File: config.mk
export PLATFORM = asap7
export DESIGN_NAME = ramb_read_arbiter_flat
export DESIGN_NICKNAME = d
export VERILOG_FILES = /design/src/rtl/ramb_read_arbiter_if.sv /design/src/rtl/ramb_read_arbiter.sv /design/src/flat_wrapper.sv
export SDC_FILE = /design/constraint.sdc
export NUM_CORES = 1
export LEC_CHECK = 0
export ABC_AREA = 1
export BUFFER_PORTS_ARGS = -buffer_cell BUFx4_ASAP7_75t_R
export CAP_MARGIN = 20
export CORE_MARGIN = 1
export CORE_UTILIZATION = 35
export CORNER = WC
export CTS_CLUSTER_DIAMETER = 15
export DETAILED_ROUTE_END_ITERATION = 6
export PLACE_DENSITY = 0.71
export SYNTH_ARGS = -nofsm -noshare
export SYNTH_HDL_FRONTEND = slang
export SYNTH_SLANG_ARGS = --single-unit
File: constraint.sdc
# times in ps, capacitances in fF
create_clock -name CLKIN -period 823 [get_ports CLKIN]
set_input_delay 123.45 -clock CLKIN [delete_from_list [all_inputs] [get_ports CLKIN]]
set_output_delay 123.45 -clock CLKIN [all_outputs]
set_load 5 [all_outputs]
File: src/rtl/ramb_read_arbiter_if.sv
// rtl/ramb_read_arbiter_if.sv - requester and RAM read-port bundle for ramb_read_arbiter
interface ramb_read_arbiter_if #(
    parameter int NREQ = 2,
    parameter int AW   = 11,
    parameter int DW   = 16
);
    logic [NREQ-1:0]    REQ;
    logic [NREQ*AW-1:0] ADDR;
    logic [NREQ-1:0]    GNT;
    logic [NREQ-1:0]    RVALID;
    logic [DW-1:0]      RDATA_OUT;
    logic [AW-1:0]      RAM_RADDR;
    logic               RAM_RE;
    logic [DW-1:0]      RAM_RDATA;

    modport slave (
        input  REQ, ADDR, RAM_RDATA,
        output GNT, RVALID, RDATA_OUT, RAM_RADDR, RAM_RE
    );

    modport master (
        output REQ, ADDR, RAM_RDATA,
        input  GNT, RVALID, RDATA_OUT, RAM_RADDR, RAM_RE
    );
endinterface

File: src/rtl/ramb_read_arbiter.sv
// rtl/ramb_read_arbiter.sv - round-robin burst arbiter for one SB_RAM40_4K read port
// Define RAMB_ARB_FIXED_PRIO_EN for lowest-index-wins arbitration instead of round-robin.
module ramb_read_arbiter #(
    parameter int NREQ  = 2,
    parameter int AW    = 11,
    parameter int DW    = 16,
    parameter int BURST = 4
) (
    input  logic CLKIN,
    input  logic RESET,
    ramb_read_arbiter_if.slave bus
);
    typedef enum logic {IDLE, OWN} state_t;

    localparam logic [1:0] LAST_REQ  = 2'(NREQ - 1);
    localparam logic [3:0] BURST_CNT = 4'(BURST);
    localparam logic [2:0] NREQ_W    = 3'(NREQ);

    state_t          state_q, state_d;
    logic [1:0]      owner_q, owner_d;
    logic [3:0]      cnt_q, cnt_d;
    logic [NREQ-1:0] rvalid_q;
    logic            gnt_any;
    logic [1:0]      gnt_idx;
    logic            req_owner;
    logic            win_found;
    logic [1:0]      win_idx;

    always_comb begin
        req_owner = 1'b0;
        for (int i = 0; i < NREQ; i++) begin
            if (owner_q == 2'(i)) req_owner = bus.REQ[i];
        end
    end

    always_comb begin : arbitrate
        logic [2:0] idx;
        win_found = 1'b0;
        win_idx   = 2'd0;
        idx       = 3'd0;
`ifdef RAMB_ARB_FIXED_PRIO_EN
        for (int i = NREQ - 1; i >= 0; i--) begin
            if (bus.REQ[i]) begin
                win_found = 1'b1;
                win_idx   = 2'(i);
            end
        end
`else
        // Search starts just after the owner and wraps, so the owner itself is tried last.
        for (int k = 1; k <= NREQ; k++) begin
            idx = {1'b0, owner_q} + 3'(k);
            if (idx >= NREQ_W) idx = idx - NREQ_W;
            for (int j = 0; j < NREQ; j++) begin
                if (!win_found && idx == 3'(j) && bus.REQ[j]) begin
                    win_found = 1'b1;
                    win_idx   = 2'(j);
                end
            end
        end
`endif
    end

    always_ff @(posedge CLKIN or posedge RESET) begin
        if (RESET) begin
            state_q  <= IDLE;
            owner_q  <= LAST_REQ;
            cnt_q    <= 4'd0;
            rvalid_q <= '0;
        end else begin
            state_q  <= state_d;
            owner_q  <= owner_d;
            cnt_q    <= cnt_d;
            rvalid_q <= bus.GNT;
        end
    end

    always_comb begin
        state_d = state_q;
        owner_d = owner_q;
        cnt_d   = cnt_q;
        gnt_any = 1'b0;
        gnt_idx = owner_q;
        if (state_q == OWN && req_owner && cnt_q < BURST_CNT) begin
            gnt_any = 1'b1;
            cnt_d   = cnt_q + 4'd1;
        end else if (win_found) begin
            gnt_any = 1'b1;
            gnt_idx = win_idx;
            owner_d = win_idx;
            cnt_d   = 4'd1;
            state_d = OWN;
        end else begin
            // Owner is kept so the next search still rotates from it.
            state_d = IDLE;
            cnt_d   = 4'd0;
        end
    end

    always_comb begin
        bus.GNT       = '0;
        bus.RAM_RE    = gnt_any;
        bus.RAM_RADDR = '0;
        for (int i = 0; i < NREQ; i++) begin
            if (gnt_any && gnt_idx == 2'(i)) begin
                bus.GNT[i]    = 1'b1;
                bus.RAM_RADDR = bus.ADDR[i*AW +: AW];
            end
        end
    end

    assign bus.RVALID    = rvalid_q;
    assign bus.RDATA_OUT = bus.RAM_RDATA;
endmodule

File: src/flat_wrapper.sv
// flat-port wrapper written by rule: the top's interface ports become plain ports
module ramb_read_arbiter_flat 
#(
    parameter int NREQ  = 2,
    parameter int AW    = 11,
    parameter int DW    = 16,
    parameter int BURST = 4
)
  (CLKIN, RESET, bus_REQ, bus_ADDR, bus_RAM_RDATA, bus_GNT, bus_RVALID, bus_RDATA_OUT, bus_RAM_RADDR, bus_RAM_RE);
  ramb_read_arbiter_if #(.NREQ(NREQ), .AW(AW), .DW(DW)) bus_i ();
  input  logic CLKIN;
  input  logic RESET;
  input wire logic [$bits(bus_i.REQ)-1:0] bus_REQ;
  input wire logic [$bits(bus_i.ADDR)-1:0] bus_ADDR;
  input wire logic [$bits(bus_i.RAM_RDATA)-1:0] bus_RAM_RDATA;
  output wire logic [$bits(bus_i.GNT)-1:0] bus_GNT;
  output wire logic [$bits(bus_i.RVALID)-1:0] bus_RVALID;
  output wire logic [$bits(bus_i.RDATA_OUT)-1:0] bus_RDATA_OUT;
  output wire logic [$bits(bus_i.RAM_RADDR)-1:0] bus_RAM_RADDR;
  output wire logic [$bits(bus_i.RAM_RE)-1:0] bus_RAM_RE;
  assign bus_i.REQ = bus_REQ;
  assign bus_i.ADDR = bus_ADDR;
  assign bus_i.RAM_RDATA = bus_RAM_RDATA;
  assign bus_GNT = bus_i.GNT;
  assign bus_RVALID = bus_i.RVALID;
  assign bus_RDATA_OUT = bus_i.RDATA_OUT;
  assign bus_RAM_RADDR = bus_i.RAM_RADDR;
  assign bus_RAM_RE = bus_i.RAM_RE;
  ramb_read_arbiter #(.NREQ(NREQ), .AW(AW), .DW(DW), .BURST(BURST)) u_core (.CLKIN(CLKIN), .RESET(RESET), .bus(bus_i));
endmodule
Word-level counts from Yosys, hierarchy flattened:

Cells that the tools add are included.

* multiplexer cells: 21
* reductions and logical operators: 18
* $lt $le $gt $ge: 3
* eq/ne operators: 4
* add/sub/neg operators: 5

Operators with widths (count)
* 2-to-1 mux 11 bit: 2
* 2-to-1 mux 1 bit: 14
* logical AND 1 bit: 11
* equality test 3 x 1 -> 1 bit (second input constant): 2
* greater-or-equal comparator 3 x 2 -> 1 bit (second input constant): 2
* zero test 3 bit: 2
* 2-to-1 mux 3 bit: 2
* subtractor 3 x 2 -> 3 bit (second input constant): 2
* adder 4 x 1 -> 4 bit (second input constant): 1
* equality test 2 x 1 -> 1 bit (second input constant): 2
* zero test 2 bit: 2
* less-than comparator 4 x 3 -> 1 bit (second input constant): 1
* 2-to-1 mux 2 bit: 2
* 2-to-1 mux 4 bit: 1
* adder 2 x 1 -> 3 bit (second input constant): 1
* adder 2 x 2 -> 3 bit (second input constant): 1
* zero test 1 bit: 3

* flip-flop bits (word level): 9
* output and inout port bits: 32
* input port bits: 42

Longest topological paths before layout:

Gate-level depths: netlist of the first run.

* word-level depth: 24
* mapped depth: 8
* mapped depth without buffers: 7

Least setup slack after synthesis of the first run:

No wires, ideal clock.

* kind: input to output
* start: in bus_REQ[1]
* end: out bus_RAM_RADDR[3]
* stages: 7
* data arrival time: 358.0 ps
* data required time: 699.6 ps
* setup slack: 341.5 ps
* path through: AND2x2 AOI21x1 OAI21x1 AOI21x1 BUFx12f NAND2x1 NAND2x2

* cells in the longest elaborated chain, start to end: 16
* elaborated cells between the ends (all ways): 26

Ends and longest elaborated chain
* start, declared: RTL line flat_wrapper.sv:13 `input wire logic [$bits(bus_i.REQ)-1:0] bus_REQ;`
* logical AND 1 bit: RTL line ramb_read_arbiter.sv:54 `if (!win_found && idx == 3'(j) && bus.REQ[j]) begin`
* 2-to-1 mux 1 bit: RTL line ramb_read_arbiter.sv:54
* zero test 1 bit: RTL line ramb_read_arbiter.sv:54
* logical AND 1 bit (2 in series): RTL line ramb_read_arbiter.sv:54
* 2-to-1 mux 1 bit: RTL line ramb_read_arbiter.sv:54
* zero test 1 bit: RTL line ramb_read_arbiter.sv:54
* logical AND 1 bit (2 in series): RTL line ramb_read_arbiter.sv:54
* 2-to-1 mux 1 bit: RTL line ramb_read_arbiter.sv:54
* 2-to-1 mux 2 bit: RTL line ramb_read_arbiter.sv:86 `end else if (win_found) begin`
* 2-to-1 mux 2 bit: RTL line ramb_read_arbiter.sv:83 `if (state_q == OWN && req_owner && cnt_q < BURST_CNT) begin`
* zero test 2 bit: RTL line ramb_read_arbiter.sv:104 `if (gnt_any && gnt_idx == 2'(i)) begin`
* logical AND 1 bit: RTL line ramb_read_arbiter.sv:104
* 2-to-1 mux 11 bit: RTL line ramb_read_arbiter.sv:104
* 2-to-1 mux 11 bit *: RTL line ramb_read_arbiter.sv:104
* end, declared: RTL line flat_wrapper.sv:19 `output wire logic [$bits(bus_i.RAM_RADDR)-1:0] bus_RAM_RADDR;`

Mark *: on every way between the ends. The rest lies on a longest branch, timed or not.

Worst setup path in the final report of the first run:

* start: reg u_core.owner_q[1]
* end: out bus_RAM_RADDR[4]

* cells in the longest elaborated chain, start to end: 24
* elaborated cells between the ends (all ways): 45

Ends and longest elaborated chain
* start, declared: RTL line ramb_read_arbiter.sv:20 `logic [1:0] owner_q, owner_d;`
* start signal, assigned: RTL line ramb_read_arbiter.sv:71 `owner_q <= owner_d;`
* adder 2 x 1 -> 3 bit: RTL line ramb_read_arbiter.sv:51 `idx = {1'b0, owner_q} + 3'(k);`
* subtractor 3 x 2 -> 3 bit or greater-or-equal comparator 3 x 2 -> 1 bit (tied branches): RTL line ramb_read_arbiter.sv:52 `if (idx >= NREQ_W) idx = idx - NREQ_W;`
* 2-to-1 mux 3 bit: RTL line ramb_read_arbiter.sv:52
* zero test 3 bit: RTL line ramb_read_arbiter.sv:54
* logical AND 1 bit: RTL line ramb_read_arbiter.sv:54
* 2-to-1 mux 1 bit: RTL line ramb_read_arbiter.sv:54
* zero test 1 bit: RTL line ramb_read_arbiter.sv:54
* logical AND 1 bit (2 in series): RTL line ramb_read_arbiter.sv:54
* (+6 left out)
* logical AND 1 bit (2 in series): RTL line ramb_read_arbiter.sv:54
* 2-to-1 mux 1 bit: RTL line ramb_read_arbiter.sv:54
* 2-to-1 mux 2 bit: RTL line ramb_read_arbiter.sv:86
* 2-to-1 mux 2 bit: RTL line ramb_read_arbiter.sv:83
* zero test 2 bit: RTL line ramb_read_arbiter.sv:104
* logical AND 1 bit: RTL line ramb_read_arbiter.sv:104
* 2-to-1 mux 11 bit: RTL line ramb_read_arbiter.sv:104
* 2-to-1 mux 11 bit *: RTL line ramb_read_arbiter.sv:104

Marked as above.

==> impl_metrics.tcl, run 1 <==
set metrics [dict create \
    status "complete, no violations" \
    timing.setup.tns_ps 0 \
    cts_sinks 8 \
    synth_area_leaders "DFFASRHQNx1 (25%), NAND2x2 (15%), NAND3x1 (14%), BUFx2 (9.5%), NAND2x1 (8.6%)" \
    cts_setup_buffers 0 \
    syn-cell-area_um2 12.23 \
    p_per_area_nw_per_um2 5577 \
    drt_wl_total_um 230 \
    hold_viol_final 0 \
    hold_buffers 0 \
    start_kind "flip-flop" \
    cts-resized-gates 0 \
    ir_drop_mv 3.131 \
    drive_above_1_share_pct 52.38 \
    final_antenna_net_count 0 \
    yosys_register_bits 8 \
    route.detailed.drc 0 \
    yosysSeqAreaShare_pct 24.79 \
    dr_total_vias 838 \
    seq_area_um2 3.033 \
    clk_path_buf_depth 2 \
    crit_arrival_ps 532 \
    die_area_um2 62.58 \
    hp-class "in2async" \
    synth_warnings 1 \
    postSynthAreaPerCell_um2 0.1301 \
    leakage_nw 161.4 \
    synth_area_leader_cell "DFFASRHQNx1" \
    grt_pass1_vias 898 \
    final.period_utilization_pct 79.70 \
    portBuffers 41 \
    internal_power_mw 0.04320 \
    drv_slew 0 \
    dominantRegCellSynth "DFFASRHQNx1" \
    gp_congestion 0.4925 \
    core-area_um2 33.07 \
    p_switching_mw 0.04771 \
    multiInputGateArea_um2 6.853 \
    clkTransAtPathRegs_ps 24 \
    die_y_um 7.911 \
    tightestPinTransition_ps 256.4 \
    slew_headroom_pct 19.86 \
    syn_to_final_growth_pct 33.49 \
    endpoint_kind "primary output" \
    initial_utilization_pct 36.99 \
    synth_top_cell_area_share_pct 24.79 \
    async_reset_ff_share_pct 100.0 \
    rsz0062_at_grt "false" \
    first_pass_iters 2 \
    synth_cell_types 21 \
    antenna_cells 0 \
    grt_pass1_wl_um 373 \
    wl_per_cell_um 1.369 \
    synth_cells 94 \
    h-tree-depth 1 \
    pwr-share-comb_pct 77.9 \
    insertion_delay_ps 54 \
    cp_max_fo 13 \
    num_rows 21 \
    drt-initial-drc-count 14 \
    p_seq_share_pct 15.7 \
    cts_inserted_buffers 3 \
    tritoncts "built" \
    ys_top_cells_by_count "BUFx2 (16), NAND2x2 (13), NAND2x1 (12)" \
    gr-usage-all-layers_pct 4.781 \
    clockPowerShare_pct 6.3 \
    setup_violations 0 \
    final_nets 170 \
    cp.required_ps 700 \
    drv_cap 0 \
    fmax_mhz 1525 \
    grt_max_degree 15 \
    total_power_mw 0.09107 \
    grt_remaining_overflow 0 \
    finClkSkew_ps 3.605 \
    switching_share_pct 52.39 \
    via_per_inst 4.988 \
    fillers 175 \
    crit_type "reg2out" \
    die-width_um 7.911 \
    io_pins 74 \
    period_needed_ps 655.9 \
    yosys.cell_count.top_type "BUFx2" \
    place_hpwl_um 203.9 \
    cts_root_buffer "BUFx2" \
]
## worst max-delay path, stage by stage, from the launching register on
cell and delay (ps):
DFFASRHQNx1 119, NAND2x1 50, AND2x2 41, OAI21x1 18, AOI21x1 121, NAND2x1 48
NAND2x2 29, BUFx4 47
## placed cells by master, fill, tap and decap left out
master        n
OA21x2        1
AND2x4        1
INVx2         2
DFFASRHQNx1   8
BUFx2         3
INVx1         8
AOI21x1       3
NAND3x1      11
OAI21x1       3
OR2x2         1
AND3x1        2
AND2x2        2
NOR2x2        1
NAND2x1      12
NOR2x1        4
TIEHIx1       8
AND3x2        1
NAND2x2      13
NOR3x1        1
BUFx4        41
## worst paths after layout
kind	from	endpoint	slack, ps	cells after the start
max	u_core.owner_q[1]	bus_RAM_RADDR[4]	167	7
min in group CLKIN	u_core.cnt_q[1]	u_core.cnt_q[1]	105	2
max in group asynchronous	RESET	u_core.owner_q[0]	662	2
max reg2reg	u_core.owner_q[0]	u_core.bus.RVALID[0]	411	4
min	RESET	u_core.cnt_q[2]	101	2
min reg2reg	u_core.cnt_q[1]	u_core.cnt_q[1]	105	2
## logic make-up (layout without fill, tap and decap cells)
kind of cell / Yosys count / in the layout / share of synthesized area (%)
AND/OR/NAND/NOR: 49 / 49 / 49.46
buffers and inverters: 29 / 54 / 18.83
flip-flops: 8 / 8 / 24.79
AO/OA/AOI/OAI: 7 / 7 / 6.555
other: 1 / 8 / 0.3576
## registers in the layout (all words and copies together) (netlist names)
name and cells:
u_core.cnt_q 3, u_core.bus.RVALID 2, u_core.state_q 1, u_core.owner_q 2
## metrics by stage
step | hold slack [ps] | utilization [%] | area (um^2) | std cells | worst slack (ps)
2_1_floorplan | 99.07 | - | 12.54 | 101 | 341.5
3_3_place_gp | 102.0 | 48.72 | 16.11 | 165 | 191.7
3_5_place_dp | 104.9 | 48.72 | 16.11 | 165 | 185.5
4_1_cts | 103.9 | 49.38 | 16.33 | 168 | 159.1
5_1_grt | 105.1 | 49.38 | 16.33 | 168 | 141.7
6_report | 101.5 | 49.38 | 16.33 | 168 | 167.1
## per-layer routing
metal / GRT usage [%] / vias up / wire (um)
M1: - / 330 / -
M6: 0 / 0 / 0
M4: 2.548 / 49 / 29
M5: 4.214 / 0 / 29
M3: 8.774 / 54 / 98
M7: 0 / - / 0
M2: 8.385 / 405 / 73
## area by class of cell
cell class / instances / area share, %
clock buffer: 3 / 1.339
inverter: 10 / 2.857
multi-input combinational: 56 / 41.96
sequential: 8 / 18.57
tap: 42 / 7.500
tie: 8 / 2.143
timing repair buffer: 41 / 25.62
## power by group through the flow
stage	sequential, mW	combinational (mW)	clock, mW
2_1_floorplan	0.0142	0.0600	0
3_3_place_gp	0.0144	0.0712	0
3_5_place_dp	0.0145	0.0719	0
4_1_cts	0.0143	0.0720	0.00579
5_1_grt	0.0144	0.0740	0.00607
6_report	0.0143	0.0710	0.00578
(Power assumes the default switching activity.)
==> run 2: changes to the inputs <==
==> constraint.sdc (replaced) <==
# times in ps, capacitances in fF
create_clock -name CLKIN -period 610 [get_ports CLKIN]
set_input_delay 91.5 -clock CLKIN [delete_from_list [all_inputs] [get_ports CLKIN]]
set_output_delay 91.5 -clock CLKIN [all_outputs]
set_load 5 [all_outputs]
==> impl_metrics.tcl, run 2 (synthesis results as in run 1) <==
set metrics [dict create \
    pre_cts_slack_ps 68.92 \
    p_per_area_nw_per_um2 7577 \
    cp_top_family "simple AND/OR/NAND/NOR gates" \
    grt_pass1_vias 853 \
    portBuffers 41 \
    cp_max_fo 13 \
    clk_path_buf_depth 2 \
    tightestPinTransition_ps 121.1 \
    initial_utilization_pct 36.99 \
    num_rows 21 \
    leakage_nw 167.2 \
    io_pins 74 \
    timing.setup.tns_ps 0 \
    antenna_cells 0 \
    cts_setup_buffers 0 \
    crit_type "reg2out" \
    most-common-layout-cells "BUFx4 (41), NAND2x2 (13), NAND2x1 (12)" \
    cp.required_ps 519 \
    syn_to_final_growth_pct 36.11 \
    h-tree-depth 1 \
    drt_wl_total_um 226 \
    endpoint_kind "primary output" \
    insertion_delay_ps 54 \
    grt_pass1_wl_um 373 \
    cp_slowest_cell "DFFASRHQNx1" \
    first_pass_iters 2 \
    cp_slowest_stage_delay_ps 118 \
    largest_reg_flops 3 \
    status "complete, no violations" \
    drv_cap 0 \
    ir_drop_mv 4.513 \
    wl_per_cell_um 1.322 \
    clkTransAtPathRegs_ps 23 \
    crit_chain "NAND2x1 -> AND2x2 -> OAI21x1 -> AOI21x1 -> BUFx3 -> NAND2x1 -> NAND2x2 -> BUFx4" \
    final_common_cell "BUFx4" \
    layout_setup_ws_ps 47.33 \
    drt-initial-drc-count 5 \
    hp-class "in2async" \
    grt_remaining_overflow 0 \
    drv_slew 0 \
    cp_common_cell "NAND2x1" \
    gp_congestion 0.5002 \
    slew_headroom_pct 62.16 \
    drive_above_1_share_pct 53.49 \
    rsz0062_at_grt "false" \
    cts_sinks 8 \
    die-width_um 7.911 \
    cp_num_buf_inv 2 \
    hold_buffers 0 \
    cts-resized-gates 0 \
    tritoncts "built" \
    die_y_um 7.911 \
    cts_inserted_buffers 3 \
    r2r_slack_ps 249 \
    fmax_mhz 1777 \
    grt_max_degree 15 \
    via_per_inst 4.813 \
    final_nets 173 \
    total_power_mw 0.1262 \
    finClkSkew_ps 2.750 \
    setup_violations 0 \
    post-route-util_pct 50.35 \
    final.period_utilization_pct 92.24 \
    cts_root_buffer "BUFx2" \
    die_area_um2 62.58 \
    largest-register "u_core.cnt_q" \
    core-area_um2 33.07 \
    place_hpwl_um 201.2 \
    crit_arrival_ps 471 \
    route.detailed.drc 0 \
    start_kind "flip-flop" \
    final_cells 171 \
    gr-usage-all-layers_pct 4.793 \
    hold_viol_final 0 \
    dpl.cell_count 166 \
    final_antenna_net_count 0 \
    period_needed_ps 562.7 \
    dr_total_vias 823 \
]
run 2: cell type report:
class	instances	area (um^2)
inverter	10	0.4666
clock buffer	3	0.2187
sequential	8	3.033
tap	42	1.225
multi-input combinational	56	6.853
tie	8	0.3499
fill	174	16.42
timing repair buffer	44	4.505
run 2: layer usage:
layer | wire length, um | vias to the layer above | track usage (%)
M2 | 73 | 378 | 8.825
M1 | - | 336 | -
M5 | 27 | 0 | 4.000
M7 | 0 | - | 0
M3 | 96 | 57 | 8.351
M4 | 28 | 52 | 2.893
M6 | 0 | 0 | 0
run 2: power breakdown:
group | total [mW] | internal [mW] | switching, mW
Combinational | 0.0992 | 0.0406 | 0.0585
Sequential | 0.0192 | 0.0167 | 0.00248
Clock | 0.00775 | 0.00390 | 0.00384
run 2: worst paths after layout:
kind                                    from                   end  cells after the start
max reg2reg                u_core.owner_q[1]  u_core.bus.RVALID[1]                      5
max in group asynchronous              RESET     u_core.owner_q[0]                      2
min                                    RESET  u_core.bus.RVALID[0]                      2
min in group CLKIN                bus_REQ[1]     u_core.owner_q[1]                      3
min reg2reg                  u_core.cnt_q[1]       u_core.cnt_q[1]                      2
max                        u_core.owner_q[1]      bus_RAM_RADDR[4]                      8
run 2: per-stage QoR:
| stage | cell area, um^2 | hold WS [ps] |
|---|---|---|
| 2_1_floorplan | 12.54 | 90.53 |
| 3_3_place_gp | 16.20 | 101.5 |
| 3_5_place_dp | 16.20 | 102.7 |
| 4_1_cts | 16.42 | 72.21 |
| 5_1_grt | 16.65 | 72.94 |
| 6_report | 16.65 | 71.96 |
